==> src/rtl/ex_mem_reg.sv <==
// ---------------------------------------------------------------------------
// ex_mem_reg : EX/MEM pipeline register of the 8-bit RISC-V pipeline.
//
// Captures the EX-stage ALU result, store data, zero flag, destination
// register, branch target and control bits, and presents them to the MEM
// stage one cycle later. Supports stall (hold), flush (bubble) and an
// automatic wrong-path squash when a taken branch sits in MEM (pc_src=1).
// Control outputs are ANDed with valid so that a bubble can never write
// memory, write the register file or redirect the PC.
//
// Per-edge priority: reset > flush > pc_src squash > stall > load.
//
// Optional feature macro: EXMEM_PERF_CNT_EN
//   When defined, three 16-bit saturating performance counters and their
//   ports (retired_cnt, bubble_cnt, taken_cnt) are present.
//
// Ports:
//   clock              rising-edge clock
//   reset              synchronous active-low reset
//   stall / flush      hazard-unit hold / bubble request
//   pc_src             taken branch currently in MEM (squash EX instruction)
//   valid_in           EX stage holds a real instruction
//   *_in               EX control bits and data fields
//   valid_out          MEM stage holds a real instruction
//   *_out              gated control bits and stored data fields
//   retired_cnt, bubble_cnt, taken_cnt   performance counters (macro only)
// ---------------------------------------------------------------------------
module ex_mem_reg #(
    parameter int ADDRESS_LINE   = 8,
    parameter int REG_ADDR_WIDTH = 5
) (
    input  logic                      clock,
    input  logic                      reset,
    input  logic                      stall,
    input  logic                      flush,
    input  logic                      pc_src,
    input  logic                      valid_in,
    input  logic                      branch_in,
    input  logic                      mem_read_in,
    input  logic                      mem_write_in,
    input  logic                      mem_to_reg_in,
    input  logic                      reg_write_in,
    input  logic                      zero_in,
    input  logic [7:0]                alu_result_in,
    input  logic [7:0]                write_data_in,
    input  logic [REG_ADDR_WIDTH-1:0] rd_in,
    input  logic [ADDRESS_LINE-1:0]   branch_target_in,
    output logic                      valid_out,
    output logic                      branch_out,
    output logic                      mem_read_out,
    output logic                      mem_write_out,
    output logic                      mem_to_reg_out,
    output logic                      reg_write_out,
    output logic                      zero_out,
    output logic [7:0]                alu_result_out,
    output logic [7:0]                write_data_out,
    output logic [REG_ADDR_WIDTH-1:0] rd_out,
    output logic [ADDRESS_LINE-1:0]   branch_target_out
`ifdef EXMEM_PERF_CNT_EN
    ,
    output logic [15:0]               retired_cnt,
    output logic [15:0]               bubble_cnt,
    output logic [15:0]               taken_cnt
`endif
);

    logic                      valid_r;
    logic                      branch_r;
    logic                      mem_read_r;
    logic                      mem_write_r;
    logic                      mem_to_reg_r;
    logic                      reg_write_r;
    logic                      zero_r;
    logic [7:0]                alu_result_r;
    logic [7:0]                write_data_r;
    logic [REG_ADDR_WIDTH-1:0] rd_r;
    logic [ADDRESS_LINE-1:0]   branch_target_r;

    // A squash (pc_src) overrides stall: the EX instruction is wrong-path.
    logic bubble_s;
    assign bubble_s = flush | pc_src;

    // Pipeline register: reset, bubble insertion, hold or load.
    always_ff @(posedge clock) begin
        if (!reset || bubble_s) begin
            valid_r         <= 1'b0;
            branch_r        <= 1'b0;
            mem_read_r      <= 1'b0;
            mem_write_r     <= 1'b0;
            mem_to_reg_r    <= 1'b0;
            reg_write_r     <= 1'b0;
            zero_r          <= 1'b0;
            alu_result_r    <= 8'h00;
            write_data_r    <= 8'h00;
            rd_r            <= '0;
            branch_target_r <= '0;
        end else if (stall) begin
            valid_r         <= valid_r;
            branch_r        <= branch_r;
            mem_read_r      <= mem_read_r;
            mem_write_r     <= mem_write_r;
            mem_to_reg_r    <= mem_to_reg_r;
            reg_write_r     <= reg_write_r;
            zero_r          <= zero_r;
            alu_result_r    <= alu_result_r;
            write_data_r    <= write_data_r;
            rd_r            <= rd_r;
            branch_target_r <= branch_target_r;
        end else begin
            valid_r         <= valid_in;
            branch_r        <= branch_in;
            mem_read_r      <= mem_read_in;
            mem_write_r     <= mem_write_in;
            mem_to_reg_r    <= mem_to_reg_in;
            reg_write_r     <= reg_write_in;
            zero_r          <= zero_in;
            alu_result_r    <= alu_result_in;
            write_data_r    <= write_data_in;
            rd_r            <= rd_in;
            branch_target_r <= branch_target_in;
        end
    end

    // Controls are gated by valid so a bubble carrying stale control bits
    // (a load with valid_in=0) is harmless. Only register outputs feed these.
    assign valid_out         = valid_r;
    assign branch_out        = branch_r     & valid_r;
    assign mem_read_out      = mem_read_r   & valid_r;
    assign mem_write_out     = mem_write_r  & valid_r;
    assign mem_to_reg_out    = mem_to_reg_r & valid_r;
    assign reg_write_out     = reg_write_r  & valid_r;
    assign zero_out          = zero_r;
    assign alu_result_out    = alu_result_r;
    assign write_data_out    = write_data_r;
    assign rd_out            = rd_r;
    assign branch_target_out = branch_target_r;

`ifdef EXMEM_PERF_CNT_EN
    // Saturating increment: sticks at all-ones instead of wrapping.
    function automatic logic [15:0] sat_inc(input logic [15:0] val);
        if (val == 16'hFFFF) begin
            sat_inc = val;
        end else begin
            sat_inc = val + 16'd1;
        end
    endfunction

    logic [15:0] retired_cnt_r;
    logic [15:0] bubble_cnt_r;
    logic [15:0] taken_cnt_r;
    logic        retire_ev_s;
    logic        bubble_ev_s;
    logic        taken_ev_s;

    // A bubble enters on flush/squash or on a plain load of an empty slot.
    assign retire_ev_s = valid_r & ~stall;
    assign bubble_ev_s = bubble_s | (~stall & ~valid_in);
    assign taken_ev_s  = pc_src & valid_r;

    // Performance counters.
    always_ff @(posedge clock) begin
        if (!reset) begin
            retired_cnt_r <= 16'h0000;
            bubble_cnt_r  <= 16'h0000;
            taken_cnt_r   <= 16'h0000;
        end else begin
            retired_cnt_r <= retire_ev_s ? sat_inc(retired_cnt_r) : retired_cnt_r;
            bubble_cnt_r  <= bubble_ev_s ? sat_inc(bubble_cnt_r)  : bubble_cnt_r;
            taken_cnt_r   <= taken_ev_s  ? sat_inc(taken_cnt_r)   : taken_cnt_r;
        end
    end

    assign retired_cnt = retired_cnt_r;
    assign bubble_cnt  = bubble_cnt_r;
    assign taken_cnt   = taken_cnt_r;
`endif

endmodule

==> config.mk <==
export PLATFORM = ihp-sg13g2
export DESIGN_NAME = ex_mem_reg
export DESIGN_NICKNAME = d
export VERILOG_FILES = /design/src/rtl/ex_mem_reg.sv
export SDC_FILE = /design/constraint.sdc
export NUM_CORES = 1
export LEC_CHECK = 0
export BUFFER_PORTS_ARGS = -buffer_cell sg13g2_buf_2
export CAP_MARGIN = 20
export CORE_MARGIN = 35
export CORE_UTILIZATION = 25
export CTS_BUF_LIST = sg13g2_buf_2
export DETAILED_ROUTE_END_ITERATION = 10
export PLACE_DENSITY_LB_ADDON = 0.05
export SYNTH_ARGS = -nofsm -noshare
export SYNTH_HDL_FRONTEND = slang
export SYNTH_SLANG_ARGS = --single-unit
==> constraint.sdc <==
create_clock -name clock -period 0.8 [get_ports clock]
set_input_delay 0.12 -clock clock [delete_from_list [all_inputs] [get_ports clock]]
set_output_delay 0.12 -clock clock [all_outputs]
set_load 0.03 [all_outputs]
==> ihp-sg13g2_excerpts/config.mk <==
# From ihp-sg13g2/config.mk (excerpt)
# A value set with ?= is a default, which the design's own settings replace.
export DONT_USE_CELLS += \
sg13g2_lgcp_1 \
sg13g2_sighold \
sg13g2_slgcp_1 \
sg13g2_dfrbp_2
export IO_PLACER_V ?= Metal2
export IO_PLACER_H ?= Metal3
export MIN_ROUTING_LAYER    ?= Metal2
export MAX_ROUTING_LAYER    ?= Metal5
==> ihp-sg13g2_excerpts/tech.lef <==
# From ihp-sg13g2/lef/sg13g2_tech.lef (excerpt)
LAYER Metal1
  TYPE ROUTING ;
  DIRECTION HORIZONTAL ;
  PITCH 0.42 ;
  WIDTH 0.16 ;
END Metal1
LAYER Metal2
  TYPE ROUTING ;
  DIRECTION VERTICAL ;
  PITCH 0.48 ;
  WIDTH 0.20 ;
END Metal2
LAYER Metal3
  TYPE ROUTING ;
  DIRECTION HORIZONTAL ;
  PITCH 0.42 ;
  WIDTH 0.20 ;
END Metal3
LAYER Metal4
  TYPE ROUTING ;
  DIRECTION VERTICAL ;
  PITCH 0.48 ;
  WIDTH 0.20 ;
END Metal4
LAYER Metal5
  TYPE ROUTING ;
  DIRECTION HORIZONTAL ;
  PITCH 0.42 ;
  WIDTH 0.20 ;
END Metal5
# From ihp-sg13g2/lef/sg13g2_stdcell.lef (excerpt)
SITE CoreSite
  CLASS CORE ;
  SIZE 0.48 BY 3.78 ;
END CoreSite
==> ihp-sg13g2_excerpts/setRC.tcl <==
# From ihp-sg13g2/setRC.tcl (excerpt)
# kohm/um and pF/um, for estimates until the routed wires are extracted.
set_layer_rc -layer Metal2 -resistance 2.53519E-03 -capacitance 1.69121E-04
set_layer_rc -layer Metal3 -resistance 1.54329E-03 -capacitance 1.82832E-04
set_layer_rc -layer Metal4 -resistance 6.31424E-04 -capacitance 1.66454E-04
set_layer_rc -layer Metal5 -resistance 6.84051E-04 -capacitance 8.57431E-05
set_wire_rc -signal -resistance 2.07259E-03 -capacitance 1.73072E-04
set_wire_rc -clock -resistance 2.48603E-03 -capacitance 1.44812E-04
==> ihp-sg13g2_excerpts/cells.lib <==
/* Excerpt of the cell library that the flow read, with its values unchanged. It holds, for a
   selection of cell families, the type with the most total area after synthesis (run 1). Some cells
   of the worst setup path after synthesis (run 1) are included. Some of that path's arcs have their
   delay table, with only the index points near the path's slews and loads. The other tables are
   samples, cut to their first index points. Other cells, attributes and tables are omitted. */
/* ihp-sg13g2/lib/sg13g2_stdcell_typ_1p20V_25C.lib */
library (sg13g2_stdcell_typ_1p20V_25C) {
  delay_model : table_lookup;
  capacitive_load_unit (1,pf);
  leakage_power_unit : "1pW";
  time_unit : "1ns";
  voltage_unit : "1V";
  input_threshold_pct_fall : 50;
  input_threshold_pct_rise : 50;
  nom_temperature : 25;
  nom_voltage : 1.2;
  output_threshold_pct_fall : 50;
  output_threshold_pct_rise : 50;
  slew_lower_threshold_pct_fall : 20;
  slew_lower_threshold_pct_rise : 20;
  slew_upper_threshold_pct_fall : 80;
  slew_upper_threshold_pct_rise : 80;
  operating_conditions (sg13g2_stdcell_typ_1p20V_25C) {
    process : 1;
    temperature : 25;
    voltage : 1.2;
  }
  lu_table_template (TIMING_DELAY_7x7ds1) {
    variable_1 : input_net_transition;
    variable_2 : total_output_net_capacitance;
  }
  power_lut_template (passive_POWER_7x1ds1) {
    variable_1 : input_transition_time;
  }
  cell (sg13g2_and3_1) {
    area : 12.7008;
    cell_leakage_power : 146.662;
    pin (X) {
      direction : "output";
      function : "(A*B*C)";
      timing () {
        related_pin : "C";
        timing_sense : positive_unate;
        timing_type : combinational;
        cell_rise (TIMING_DELAY_7x7ds1) {
          index_1 ("0.0186, 0.0966");
          index_2 ("0.001, 0.0234");
          values ( \
            "0.102966, 0.178324", \
            "0.132, 0.208011" \
          );
        }
      }
    }
    pin (A) {
      direction : "input";
      capacitance : 0.00253572;
    }
    pin (B) {
      direction : "input";
      capacitance : 0.00251441;
    }
    pin (C) {
      direction : "input";
      capacitance : 0.00252248;
    }
  }
  cell (sg13g2_buf_8) {
    area : 23.5872;
    cell_leakage_power : 692.69;
    pin (X) {
      direction : "output";
      function : "A";
    }
    pin (A) {
      direction : "input";
      capacitance : 0.00856578;
    }
  }
  cell (sg13g2_dfrbpq_1) {
    area : 48.9888;
    cell_leakage_power : 510.516;
    pin (Q) {
      direction : "output";
      function : "IQ";
      timing () {
        related_pin : "CLK";
        timing_sense : non_unate;
        timing_type : rising_edge;
        cell_rise (TIMING_DELAY_7x7ds1) {
          index_1 ("0.0186, 0.0966");
          index_2 ("0.039, 0.0648");
          values ( \
            "0.264872, 0.336742", \
            "0.303134, 0.374646" \
          );
        }
      }
    }
    pin (CLK) {
      direction : "input";
      capacitance : 0.00276968;
      internal_power () {
        rise_power (passive_POWER_7x1ds1) {
          index_1 ("0.0186, 0.0966");
          values ( \
            "0.0110468, 0.0106605" \
          );
        }
      }
    }
    pin (D) {
      direction : "input";
      capacitance : 0.00141962;
    }
    pin (RESET_B) {
      direction : "input";
      capacitance : 0.00508666;
    }
    ff (IQ,IQN) {
      clear : "RESET_B'";
      clocked_on : "CLK";
      next_state : "D";
    }
  }
  cell (sg13g2_mux2_1) {
    area : 18.144;
    cell_leakage_power : 246.339;
    pin (X) {
      direction : "output";
      function : "(!S*A0)+(S*A1)";
      timing () {
        related_pin : "A1";
        timing_sense : positive_unate;
        timing_type : combinational;
        cell_rise (TIMING_DELAY_7x7ds1) {
          index_1 ("0.174, 0.3294");
          index_2 ("0.001, 0.0234");
          values ( \
            "0.128941, 0.206308", \
            "0.160148, 0.242939" \
          );
        }
      }
    }
    pin (A0) {
      direction : "input";
      capacitance : 0.00278055;
    }
    pin (A1) {
      direction : "input";
      capacitance : 0.00288461;
    }
    pin (S) {
      direction : "input";
      capacitance : 0.00505031;
    }
  }
  cell (sg13g2_nor2_2) {
    area : 10.8864;
    cell_leakage_power : 165.861;
    pin (Y) {
      direction : "output";
      function : "!(A+B)";
    }
    pin (A) {
      direction : "input";
      capacitance : 0.00580332;
    }
    pin (B) {
      direction : "input";
      capacitance : 0.00560432;
    }
  }
}
* Word-level counts from Yosys, hierarchy flattened
Cells that the tools add are included.
** Operators by class
- Bitwise gates (word level) :: 6
- Reductions and logical operators :: 2
** Operator list (count)
- bitwise AND 1 bit :: 5
- logical NOT 1 bit :: 1
- logical OR 1 bit :: 1
- OR 1 bit :: 1
** Word-level totals
- Register bits :: 36
- Input bits :: 41
- Output and inout bits :: 36

* Logic depth before layout (Yosys ltp)
Gate-level depths: netlist (run 1).
- Depth after elaboration :: 2
- Mapped depth :: 4
- Gate-level depth less buffers :: 2

* Worst setup path before layout (run 1)
Ideal clock, no wire load.
- Kind :: register to register
- Start :: register, netlist name valid_out
- End :: register valid_r (netlist: valid_out)
- Library setup time :: 0.118 ns
- Arrival time :: 0.525 ns
- Data required time :: 0.682 ns
- Slack :: 0.157 ns
- Cell stages (with the launch flop) :: 3
- Buffers on the path :: 0
- Period minus slack after synthesis :: 0.643 ns
- Cell sequence :: dfrbpq_1 > mux2_1 > and3_1
** RTL lines
- end signal: assignment :: RTL line 98 : valid_r <= valid_r;
- end signal: assignment :: RTL line 110 : valid_r <= valid_in;
- end: declaration :: RTL line 67 : logic valid_r;

* Worst setup path in the final report (run 1)
- Start :: register valid_r (netlist: valid_out)
- End :: output port mem_to_reg_out
** On the way
- Word-level cells in the longest chain between the ends :: 1
** Ends and longest elaborated chain
- bitwise AND 1 bit :: RTL line 130 : assign mem_to_reg_out = mem_to_reg_r & valid_r;
- end: declaration :: RTL line 52 : output logic mem_to_reg_out,
Every way passes these cells.

* Cells and area after synthesis (run 1), for the excerpt's cell types
** Cells by type
- dfrbpq_1 :: count 36, area of all instances 1763.6 µm²
- mux2_1 :: count 36, area of all instances 653.2 µm²
- and3_1 :: count 36, area of all instances 457.2 µm²
- buf_8 :: count 7, area of all instances 165.1 µm²
- nor2_2 :: count 1, area of all instances 10.9 µm²
- types not in the excerpt (4) :: count 10, area of all instances 83.5 µm²
- total :: count 126, area of all instances 3133.5 µm²

* Slew, load and delay along the worst setup path after synthesis (run 1)
Ideal clock, no wire load.
** Launch
- Kind :: register to register
- Launch clock arrival :: 0.0000 ns
** Arcs
- dfrbpq_1 :: timing arc CLK->Q, edge in and out rise->rise, input slew 0.0000 ns, fanout 7, output load 0.0459 pF, arc delay 0.2749 ns, output arrival 0.2749 ns
- mux2_1 :: timing arc A1->X, edge in and out rise->rise, input slew 0.1932 ns, fanout 1, output load 0.0026 pF, arc delay 0.1383 ns, output arrival 0.4132 ns
- and3_1 :: timing arc C->X, edge in and out rise->rise, input slew 0.0384 ns, fanout 1, output load 0.0014 pF, arc delay 0.1117 ns, output arrival 0.5249 ns
** At the end point
- Arrival time :: 0.5249 ns
- Data required time :: 0.6816 ns
- Slack :: 0.1567 ns

==> metrics.md, run 1 <==
| Metric | Value |
|---|---|
| Status | finished, violations left |
| Failing checks | negative setup slack |
| Vias in the first global route | roughly 1,500 |
| Final setup viols | 5 |
| Initial antenna violation count | 0 |
| Leakage Power | ~490 nW |
| Die Y | 182 µm |
| Ant diodes | 0 |
| Sequential cell area | approximately 1800 µm² |
| Count of cell types in the netlist | 9 |
| DRC Markers | 0 |
| Floorplan row count | 28 |
| Worst reg2reg setup slack | 0.23 ns |
| Peak VDD IR | 7.18 mV |
| Critical path class | reg -> out |
| Fmax | between 1 and 1.5 GHz |
| CTS tree | built |
| Clock latency at the later pin of the worst-skew pair | ~0.25 ns |
| Initial core utilization | about a quarter |
| Fin crit share | 101% |
| Fin nets | approximately 300 |
| H-tree level count | 3 |
| Seq/Total Area, Yosys | 56.3% |
| Antenna viol nets, final | 0 |
| Average wire per cell in the routed design | ~32 µm |
| Final hold violations | 0 |
| Slowest stage delay, CP | about 0.23 ns |
| Gr usage total | about 3.4% |
| Wirelength, routed | about 8.2 mm |
| Worst slew pin tran | about 0.14 ns |
| Final WS setup | -0.0116 ns |
| CTS Root Cell | buf_2 |
| Worst Setup Start Kind | flop |
| CTS buffer count | 9 |
| Die ar. | roughly 33,000 µm² |
| Max-Cap Viols | 0 |
| Crit-path slowest cell | dfrbpq_2 |
| Tap Count | 0 |
| Overall power | 3.45 mW |
| CP Data Required Time | 0.68 ns |
| Seq cells post-synth | 36 |
| Synthesized cell area | 3130 µm² |
| Hpwl dp | roughly 6.7 mm |
| Gr ovfl total | 0 |
| Fraction of layout cells with a size suffix above 1 | between 30% and 40% |
| Worst clock skew | 0 ns |
| Metal2 wire length | ~4 mm |
| Buffer and inverter count on the worst path | 1 |
| DR vias | ~1,200 |
| Largest net degree at the start of global routing | 9 |
| FILL cells | approximately 790 |
| Hold WC Path Type | in -> reg |
| Power per Cell Area | just over 800 nW/µm² |
| Family with the most delay on the worst path | flip-flops |
| Clock tree buffer depth | 2 |
| Number of detailed-route iterations in the first pass | 4 |
| Synth warn | 1 |
| Worst Path Max Fanout | 7 |
| Final max-slew violation count | 0 |
| First-pass GRT wire length | around 12 mm |
| # clock sinks | 36 |
| Gate Count Post-Synth | ~130 |
| Placed inst area | about 4000 µm² |
| Vias/cell | between 4 and 5 |
| CORE AREA | between 10,000 and 15,000 µm² |
| RSZ-0062 raised after global routing | true |
| Final Critical Period | around 0.81 ns |
| CP Cell Sequence | and2_2, buf_8 |
| Mapped Avg Cell Area | approximately 25 µm² |
| DR WL Metal4 | approximately 6 µm |
| Post-CTS Repair Setup Buffers | 0 |
| DRT iter0 DRCs | 30 |
| PortBufs | 76 |
| Fin area | ~4300 µm² |
| Max-slew headroom | between 90% and 100% |
| Placer Congestion | roughly 0.53 |
| WHS | ~0.088 ns |
| Multi-input logic area | 1170 µm² |
| Max-fanout violation count | 0 |
| Synth-to-Final Area Change | 36.5% |
| Arr. time, crit path | 0.69 ns |
| Clk slew on worst S/H paths | around 0.060 ns |
| Metal3 routed WL | between 4 and 5 mm |
| CP Capture Type | output pin |
| IO Pins | 77 |
| Chip Width | between 150 and 200 µm |
per-stage QoR:
step / utilization [%] / setup WS [ns] / cells / TNS, ns
after CTS: 36.1 / -0.0406 / 258 / -0.197
after global placement: 34.6 / -0.00192 / 245 / -0.00621
after global routing: 36.1 / -0.0875 / 258 / -0.424
after detailed placement: 34.6 / -0.0321 / 245 / -0.231
after floorplan: - / 0.157 / 161 / 0
final: 36.1 / -0.0116 / 258 / -0.0463
power by group:
group,switching [mW],internal (mW),total (mW)
combinational,0.147,0.182,0.329
clock,0.421,0.236,0.658
sequential,0.0101,2.46,2.47
total,0.578,2.87,3.45
area by class of cell:
type	count	area share (%)
flip-flops and latches	36	41.3
clock inverters	4	0.509
repair buffers	95	22.9
multi-input cells	78	27.3
clock buffers	9	1.91
tie cells	36	6.11
cells in the mapped netlist, drive strengths merged:
cell type	count	share of area, %
tiehi	1	0.23
and3	36	15
dfrbpq	36	56
nor2	1	0.35
buf	11	6.3
and2	5	1.4
mux2	36	21
path summary, 6_finish.rpt:
kind,start,end,depth (start not counted)
max,valid_out$_SDFFE_PP0N_,mem_to_reg_out,2
min,reset,branch_target_out[6]$_SDFFE_PP0N_,2
max reg2reg,valid_out$_SDFFE_PP0N_,valid_out$_SDFFE_PP0N_,2
min reg2reg,mem_to_reg_r$_SDFFE_PP0N_,mem_to_reg_r$_SDFFE_PP0N_,2
metal layers:
layer / part of all wire (%) / global-route usage (%) / vias up
Metal2: 50 / 7.39 / 521
Metal4: 0.073 / 0 / 0
Metal1: - / - / 701
Metal3: 50 / 6.26 / 4
Metal5: 0 / 0 / -
cell families after synthesis:
family	after synthesis	synth area share [%]
buffers and inverters	11	6.25
DFF	36	56.3
muxes	36	20.8
other	1	0.232
and+or+nand+nor	42	16.4
what timing repair did:
action	CTS	global route
hold endpoints to repair	0	0
pin swaps	5	0
endpoints found under the setup margin	6	6
resized for setup	11	1
hold buffers	0	0
state kept, by name (all words and copies together) (netlist names):
signal and count:
alu_result_out 8, branch_target_out 8, write_data_out 8, rd_out 5
branch_r 1, mem_read_r 1, mem_to_reg_r 1, mem_write_r 1
reg_write_r 1, valid_out 1, zero_out 1
cell usage in the layout (no fill, tap or decap):
cell type  netlist  layout
buf_2            1      85
mux2_1          36      36
and3_1          36      36
tiehi            1      36
dfrbpq_1        36      35
buf_8            7       8
buf_1            3       8
and2_1           5       4
inv_1            0       4
buf_4            0       3
and2_2           0       1
nor2_2           1       1
dfrbpq_2         0       1
Power figures use the tool's default switching activity.
==> run 2: changes to the inputs <==
--- a/config.mk
+++ b/config.mk
@@ -8,10 +8,10 @@
 export BUFFER_PORTS_ARGS = -buffer_cell sg13g2_buf_2
 export CAP_MARGIN = 20
 export CORE_MARGIN = 35
-export CORE_UTILIZATION = 25
+export CORE_UTILIZATION = 30
 export CTS_BUF_LIST = sg13g2_buf_2
 export DETAILED_ROUTE_END_ITERATION = 10
-export PLACE_DENSITY_LB_ADDON = 0.05
+export PLACE_DENSITY = 0.66
 export SYNTH_ARGS = -nofsm -noshare
 export SYNTH_HDL_FRONTEND = slang
 export SYNTH_SLANG_ARGS = --single-unit
==> run 2 against run 1 <==
  * The run still ends with negative setup slack unresolved
  * Critical path type unchanged
  * Largest power group unchanged
  * First-iteration DRC count is 40% higher
  * Critical endpoint unchanged
  * Clock power shrank 3%
  * Critical path depth is the same
  * Total power fell by 0.15%
  * Maximum frequency is 0.91% higher
  * Worst setup slack better by 0.0073 ns
  * Routed wire length is 6.5% lower
  * Register-to-register slack hardly changed
  * Sequential cell count stayed put
  * Largest cell class unchanged
  * Utilization increased by 7.5 points
  * Highest routed layer unchanged
==> metrics.md, run 2 (synthesis results as in run 1) <==
| Metric | Value |
|---|---|
| Status | finished, violations left |
| Failing checks | negative setup slack |
| Antenna viol nets, final | 0 |
| Net Sw Power | between 0.5 and 0.6 mW |
| # clock sinks | 36 |
| Max-fanout violation count | 0 |
| Synth-to-Final Area Change | 39.2% |
| Fraction of layout cells with a size suffix above 1 | about 38% |
| Worst reg2reg setup slack | roughly 0.23 ns |
| Slowest stage delay, CP | 0.23 ns |
| Hpwl dp | about 6.4 mm |
| CP Cell Sequence | and2_1, buf_8 |
| FILL cells | 631 |
| Die ar. | approximately 30,000 µm² |
| Placed cells | approximately 250 |
| Floorplan row count | 26 |
| Power share of the sequential group | 71.6% |
| Most common cell after layout, fill and taps aside | buf_2 |
| Most frequent cells in the layout | 83 x buf_2, 36 x mux2_1, 36 x and3_1, 36 x tiehi, 35 x dfrbpq_1 |
| Worst Path Max Fanout | 7 |
| Power per Cell Area | just under 800 nW/µm² |
| Final hold violations | 0 |
| Initial antenna violation count | 0 |
| Hold EP | branch_target_out[7]$_SDFFE_PP0N_ |
| Final WS setup | -0.00426 ns |
| Hold WC Path Type | in -> reg |
| Wirelength, routed | between 7 and 8 mm |
| CORE AREA | about 10,000 µm² |
| Ant diodes | 0 |
| Arr. time, crit path | 0.68 ns |
| Final max-slew violation count | 0 |
| DR vias | 1,264 |
| Max-slew headroom | about 94% |
| Multi-input logic area | around 1200 µm² |
| Gate power share | approximately a tenth |
| Final setup viols | 3 |
| WHS Path Cells | 3 |
| Gr usage total | about 3.5% |
| Crit-path slowest cell | dfrbpq_2 |
| Tap Count | 0 |
| PortBufs | between 70 and 80 |
| Average wire per cell in the routed design | about 29 µm |
| Placer Congestion | 0.546 |
| R2R depth | 2 |
| Internal power | slightly below 3 mW |
| Chip Width | approximately 170 µm |
| Gr ovfl total | 0 |
| Reg-to-reg critical path startpoint | valid_out$_SDFFE_PP0N_ |
| Sequential cell area | between 1500 and 2000 µm² |
| Worst clock skew | 0 ns |
| CTS buffer count | 9 |
| Max-Cap Viols | 0 |
| Reg-to-Reg End | valid_out$_SDFFE_PP0N_ |
| H-tree level count | 3 |
| DRC Markers | 0 |
| Fin nets | slightly above 300 |
| Fmax | 1.24 GHz |
| Hold buffer count at CTS | 0 |
| Final Critical Period | around 0.8 ns |
| Clk slew on worst S/H paths | approximately 0.070 ns |
| CTS Root Cell | buf_2 |
| RSZ-0062 raised after global routing | true |
| Fin crit share | 101% |
| Vias in the first global route | approximately 1,400 |
| Die Y | 172 µm |
| Clock share of power | 18.5% |
| Overall power | approximately 3.4 mW |
| CTS tree | built |
| Largest net degree at the start of global routing | 9 |
| Switching share of power | ~16% |
| Vias/cell | slightly below 5 |
| Min-delay src | pc_src |
| Worst Setup Start Kind | flop |
| Peak VDD IR | approximately 4.2 mV |
| Clock tree buffer depth | 2 |
| CP Data Required Time | roughly 0.68 ns |
| Worst slew pin tran | ~0.15 ns |
| IO Pins | 77 |
| Clock latency at the later pin of the worst-skew pair | between 0.2 and 0.3 ns |
| DRT iter0 DRCs | 42 |
| Final non-filler cell total | between 200 and 300 |
| Placed inst area | about 4200 µm² |
| Leakage Power | 376 nW |
| Number of detailed-route iterations in the first pass | 3 |
| Initial core utilization | 31.3% |
| First-pass GRT wire length | 10.6 mm |
| Fin area | 4360 µm² |
| CP Capture Type | output pin |
| Critical path class | reg -> out |
-- run 2: stage by stage --
stage	setup TNS [ns]	utilization, %	setup slack [ns]	hold WS [ns]
finish	-0.00582	43.6	-0.00426	0.0738
global route	-0.433	43.6	-0.0819	0.0518
CTS	-0.0728	43.4	-0.0172	0.0673
global placement	0	41.6	0.0227	0.343
detailed placement	0	41.6	0.00461	0.344
floorplan	0	-	0.157	0.301
-- run 2: layout make-up --
cell class	count	share of cell area, %
tie cells	36	5.99
repair buffers	100	24.4
flip-flops and latches	36	40.5
clock inverters	4	0.499
clock buffers	9	1.87
multi-input cells	78	26.8
-- run 2: power groups by stage --
| stage | Sequential [mW] | Combinational (mW) | Clock [mW] |
|---|---|---|---|
| finish | 2.47 | 0.341 | 0.639 |
| global placement | 2.51 | 0.337 | 0 |
| CTS | 2.47 | 0.341 | 0.668 |
| floorplan | 2.53 | 0.189 | 0 |
| detailed placement | 2.51 | 0.339 | 0 |
| global route | 2.46 | 0.369 | 0.744 |
-- run 2: critical path, delay by kind of cell (launching register included) --
family                 cells  cell delay (ns)
and+or+nand+nor            1             0.12
DFF                        1             0.23
buffers and inverters      1             0.09
-- run 2: how the worst max path moves through the flow --
stage | start | endpoint
final | valid_out$_SDFFE_PP0N_ | mem_to_reg_out
after global routing | valid_out$_SDFFE_PP0N_ | reg_write_out
after CTS | valid_out$_SDFFE_PP0N_ | reg_write_out
after detailed placement | stall | alu_result_out[6]$_SDFFE_PP0N_
after global placement | stall | mem_read_r$_SDFFE_PP0N_
after floorplan | valid_out$_SDFFE_PP0N_ | valid_out$_SDFFE_PP0N_
-- run 2: routing by layer --
metal | track usage [%] | wire, µm | up-vias
Metal5 | 0 | 0 | -
Metal4 | 0 | 2 | 0
Metal3 | 5.78 | 3570 | 2
Metal2 | 8.62 | 4100 | 549
Metal1 | - | - | 713
-- run 2: what timing repair did --
action                                  in CTS  in global routing
endpoints found under the setup margin       6                  6
setup buffers                                0                  1
gates resized for setup                     11                  3
pin swaps                                    4                  2
==> run 3: changes to the inputs <==
--- a/config.mk
+++ b/config.mk
@@ -8,10 +8,11 @@
 export BUFFER_PORTS_ARGS = -buffer_cell sg13g2_buf_2
 export CAP_MARGIN = 20
 export CORE_MARGIN = 35
-export CORE_UTILIZATION = 30
+export CORE_UTILIZATION = 40
 export CTS_BUF_LIST = sg13g2_buf_2
 export DETAILED_ROUTE_END_ITERATION = 10
-export PLACE_DENSITY = 0.66
+export PLACE_DENSITY = 0.81
+export SKIP_LAST_GASP = 1
 export SYNTH_ARGS = -nofsm -noshare
 export SYNTH_HDL_FRONTEND = slang
 export SYNTH_SLANG_ARGS = --single-unit
==> run 3 against run 2 <==
  * The flow still finishes with violations (negative setup slack)
  * Total power fell by 0.65%
  * Die area fell by 15%
  * Global-route usage rose by 0.65 points
  * Maximum frequency rose by 0.41%
  * Sequential cell count did not move
  * Largest cell class unchanged
  * Routed wire length rose by 0.68%
==> metrics.md, run 3 (synthesis results as in run 1) <==
| Metric | Value |
|---|---|
| Max-fanout violation count | 0 |
| Final hold violations | 0 |
| Hpwl dp | 6.55 mm |
| Leakage Power | between 200 and 250 nW |
| Ant diodes | 0 |
| Gr ovfl total | 0 |
| Number of detailed-route iterations in the first pass | 4 |
| Synth-to-Final Area Change | 37.6% |
| Placed cells | between 200 and 250 |
| Max-Cap Viols | 0 |
| Slowest stage delay, CP | approximately 0.23 ns |
| Fin crit share | 100% |
| Gr usage total | 4.18% |
| Largest net degree at the start of global routing | 9 |
| Failing checks | negative setup slack |
| Tap Count | 0 |
| Placer Congestion | between 0.5 and 0.6 |
| Wirelength, routed | around 7.7 mm |
| R2R depth | 2 |
| Worst Path Max Fanout | 7 |
| DRC Markers | 0 |
| Initial core utilization | a little over two fifths |
| Clk slew on worst S/H paths | about 0.060 ns |
| Fin area | 4310 µm² |
| Antenna viol nets, final | 0 |
| Worst slew pin tran | around 0.2 ns |
| Chip Width | ~160 µm |
| WP depth | 2 |
| CTS tree | built |
| WHS Path Cells | 2 |
| Die Y | approximately 160 µm |
| # clock sinks | 36 |
| Fmax | around 1.2 GHz |
| Max-slew headroom | approximately 92% |
| Power per Cell Area | between 700 and 800 nW/µm² |
| CP Capture Type | output pin |
| Floorplan row count | 22 |
| CORE AREA | ~7300 µm² |
| Crit-path slowest cell | dfrbpq_2 |
| Vias in the first global route | about 1,400 |
| Clock tree buffer depth | 2 |
| Status | finished, violations left |
| Final WS setup | -0.000944 ns |
| CP Cell Sequence | and2_2, buf_8 |
| Vias/cell | 4.85 |
| Hold WC Path Type | in -> reg |
| Critical path class | reg -> out |
| Fin nets | 298 |
| Clock latency at the later pin of the worst-skew pair | between 0.2 and 0.25 ns |
| Sequential cell area | 1770 µm² |
| Most common cell after layout, fill and taps aside | buf_2 |
| Final Critical Period | around 0.80 ns |
| WHS | 0.0850 ns |
| CP Data Required Time | about 0.68 ns |
| PortBufs | between 70 and 80 |
| DR vias | around 1,300 |
| Average wire per cell in the routed design | about 30 µm |
| RSZ-0062 raised after global routing | true |
| Final setup viols | 1 |
| IO Pins | 77 |
| H-tree level count | 3 |
| Most frequent cells in the layout | 85 x buf_2, 36 x mux2_1, 36 x and3_1, 36 x tiehi, 35 x dfrbpq_1 |
| Multi-input logic area | 1170 µm² |
| Worst Setup Start Kind | flop |
| Die ar. | roughly 25,000 µm² |
| CTS Root Cell | buf_2 |
| Peak VDD IR | between 5 and 6 mV |
| Final non-filler cell total | between 200 and 300 |
| DRT iter0 DRCs | 85 |
| Final max-slew violation count | 0 |
| CTS buffer count | 9 |
| First-pass GRT wire length | roughly 11 mm |
| FILL cells | just over 400 |
| Worst clock skew | 0 ns |
| Arr. time, crit path | approximately 0.68 ns |
| Buffer and inverter count on the worst path | 1 |
| Family with the most delay on the worst path | flip-flops |
| Initial antenna violation count | 0 |
| Fraction of layout cells with a size suffix above 1 | around two fifths |
| Placed inst area | 4110 µm² |
==> run 3: cell types whose count changed in the layout (fill, tap and decap cells not counted), sizes merged <==
cell | before | now
buf | 109 | 105
==> run 3: power breakdown <==
group | switching [mW] | internal (mW)
sequential | 0.0105 | 2.46
combinational | 0.148 | 0.185
clock | 0.387 | 0.236
==> run 3: cell type report <==
type / instances / area share (%)
Multi-Input combinational cell: 78 / 27.1
Clock buffer: 9 / 1.89
Timing Repair Buffer: 96 / 23.5
Tie cell: 36 / 6.06
Sequential cell: 36 / 41.0
Clock inverter: 4 / 0.505
==> run 3: per-layer routing <==
layer	track usage, %	vias up	routed length [µm]	part of all wire, %
Metal2	11.3	536	4630	60
Metal5	0	-	0	0
Metal1	-	705	-	-
Metal4	0	0	91	1.2
Metal3	5.96	14	3010	39
==> run 3: final timing paths <==
kind	start	endpoint	slack, ns
setup reg to reg	valid_out$_SDFFE_PP0N_	valid_out$_SDFFE_PP0N_	0.23
hold / removal	reset	branch_target_out[4]$_SDFFE_PP0N_	0.08
hold reg to reg	rd_out[2]$_SDFFE_PP0N_	rd_out[2]$_SDFFE_PP0N_	0.40
setup / recovery	valid_out$_SDFFE_PP0N_	mem_write_out	-0.0009
==> run 3: metrics by stage <==
step                util, %  setup slack [ns]   TNS (ns)  power [mW]
detailed placement     55.9            -0.118     -0.918        2.84
floorplan                 -             0.157          0        2.72
finish                 58.7         -0.000944  -0.000944        3.42
CTS                    58.4           -0.0144    -0.0524        3.45
global route           58.7           -0.0635     -0.331        3.54
global placement       55.8            0.0147          0        2.83
==> run 3: timing repair <==
action                                  CTS  global route
setup buffers                             1             0
hold buffers                              0             0
pin swaps                                 3             2
endpoints found under the setup margin    5             6
gates resized for setup                  11             4
gates cloned                              0             0
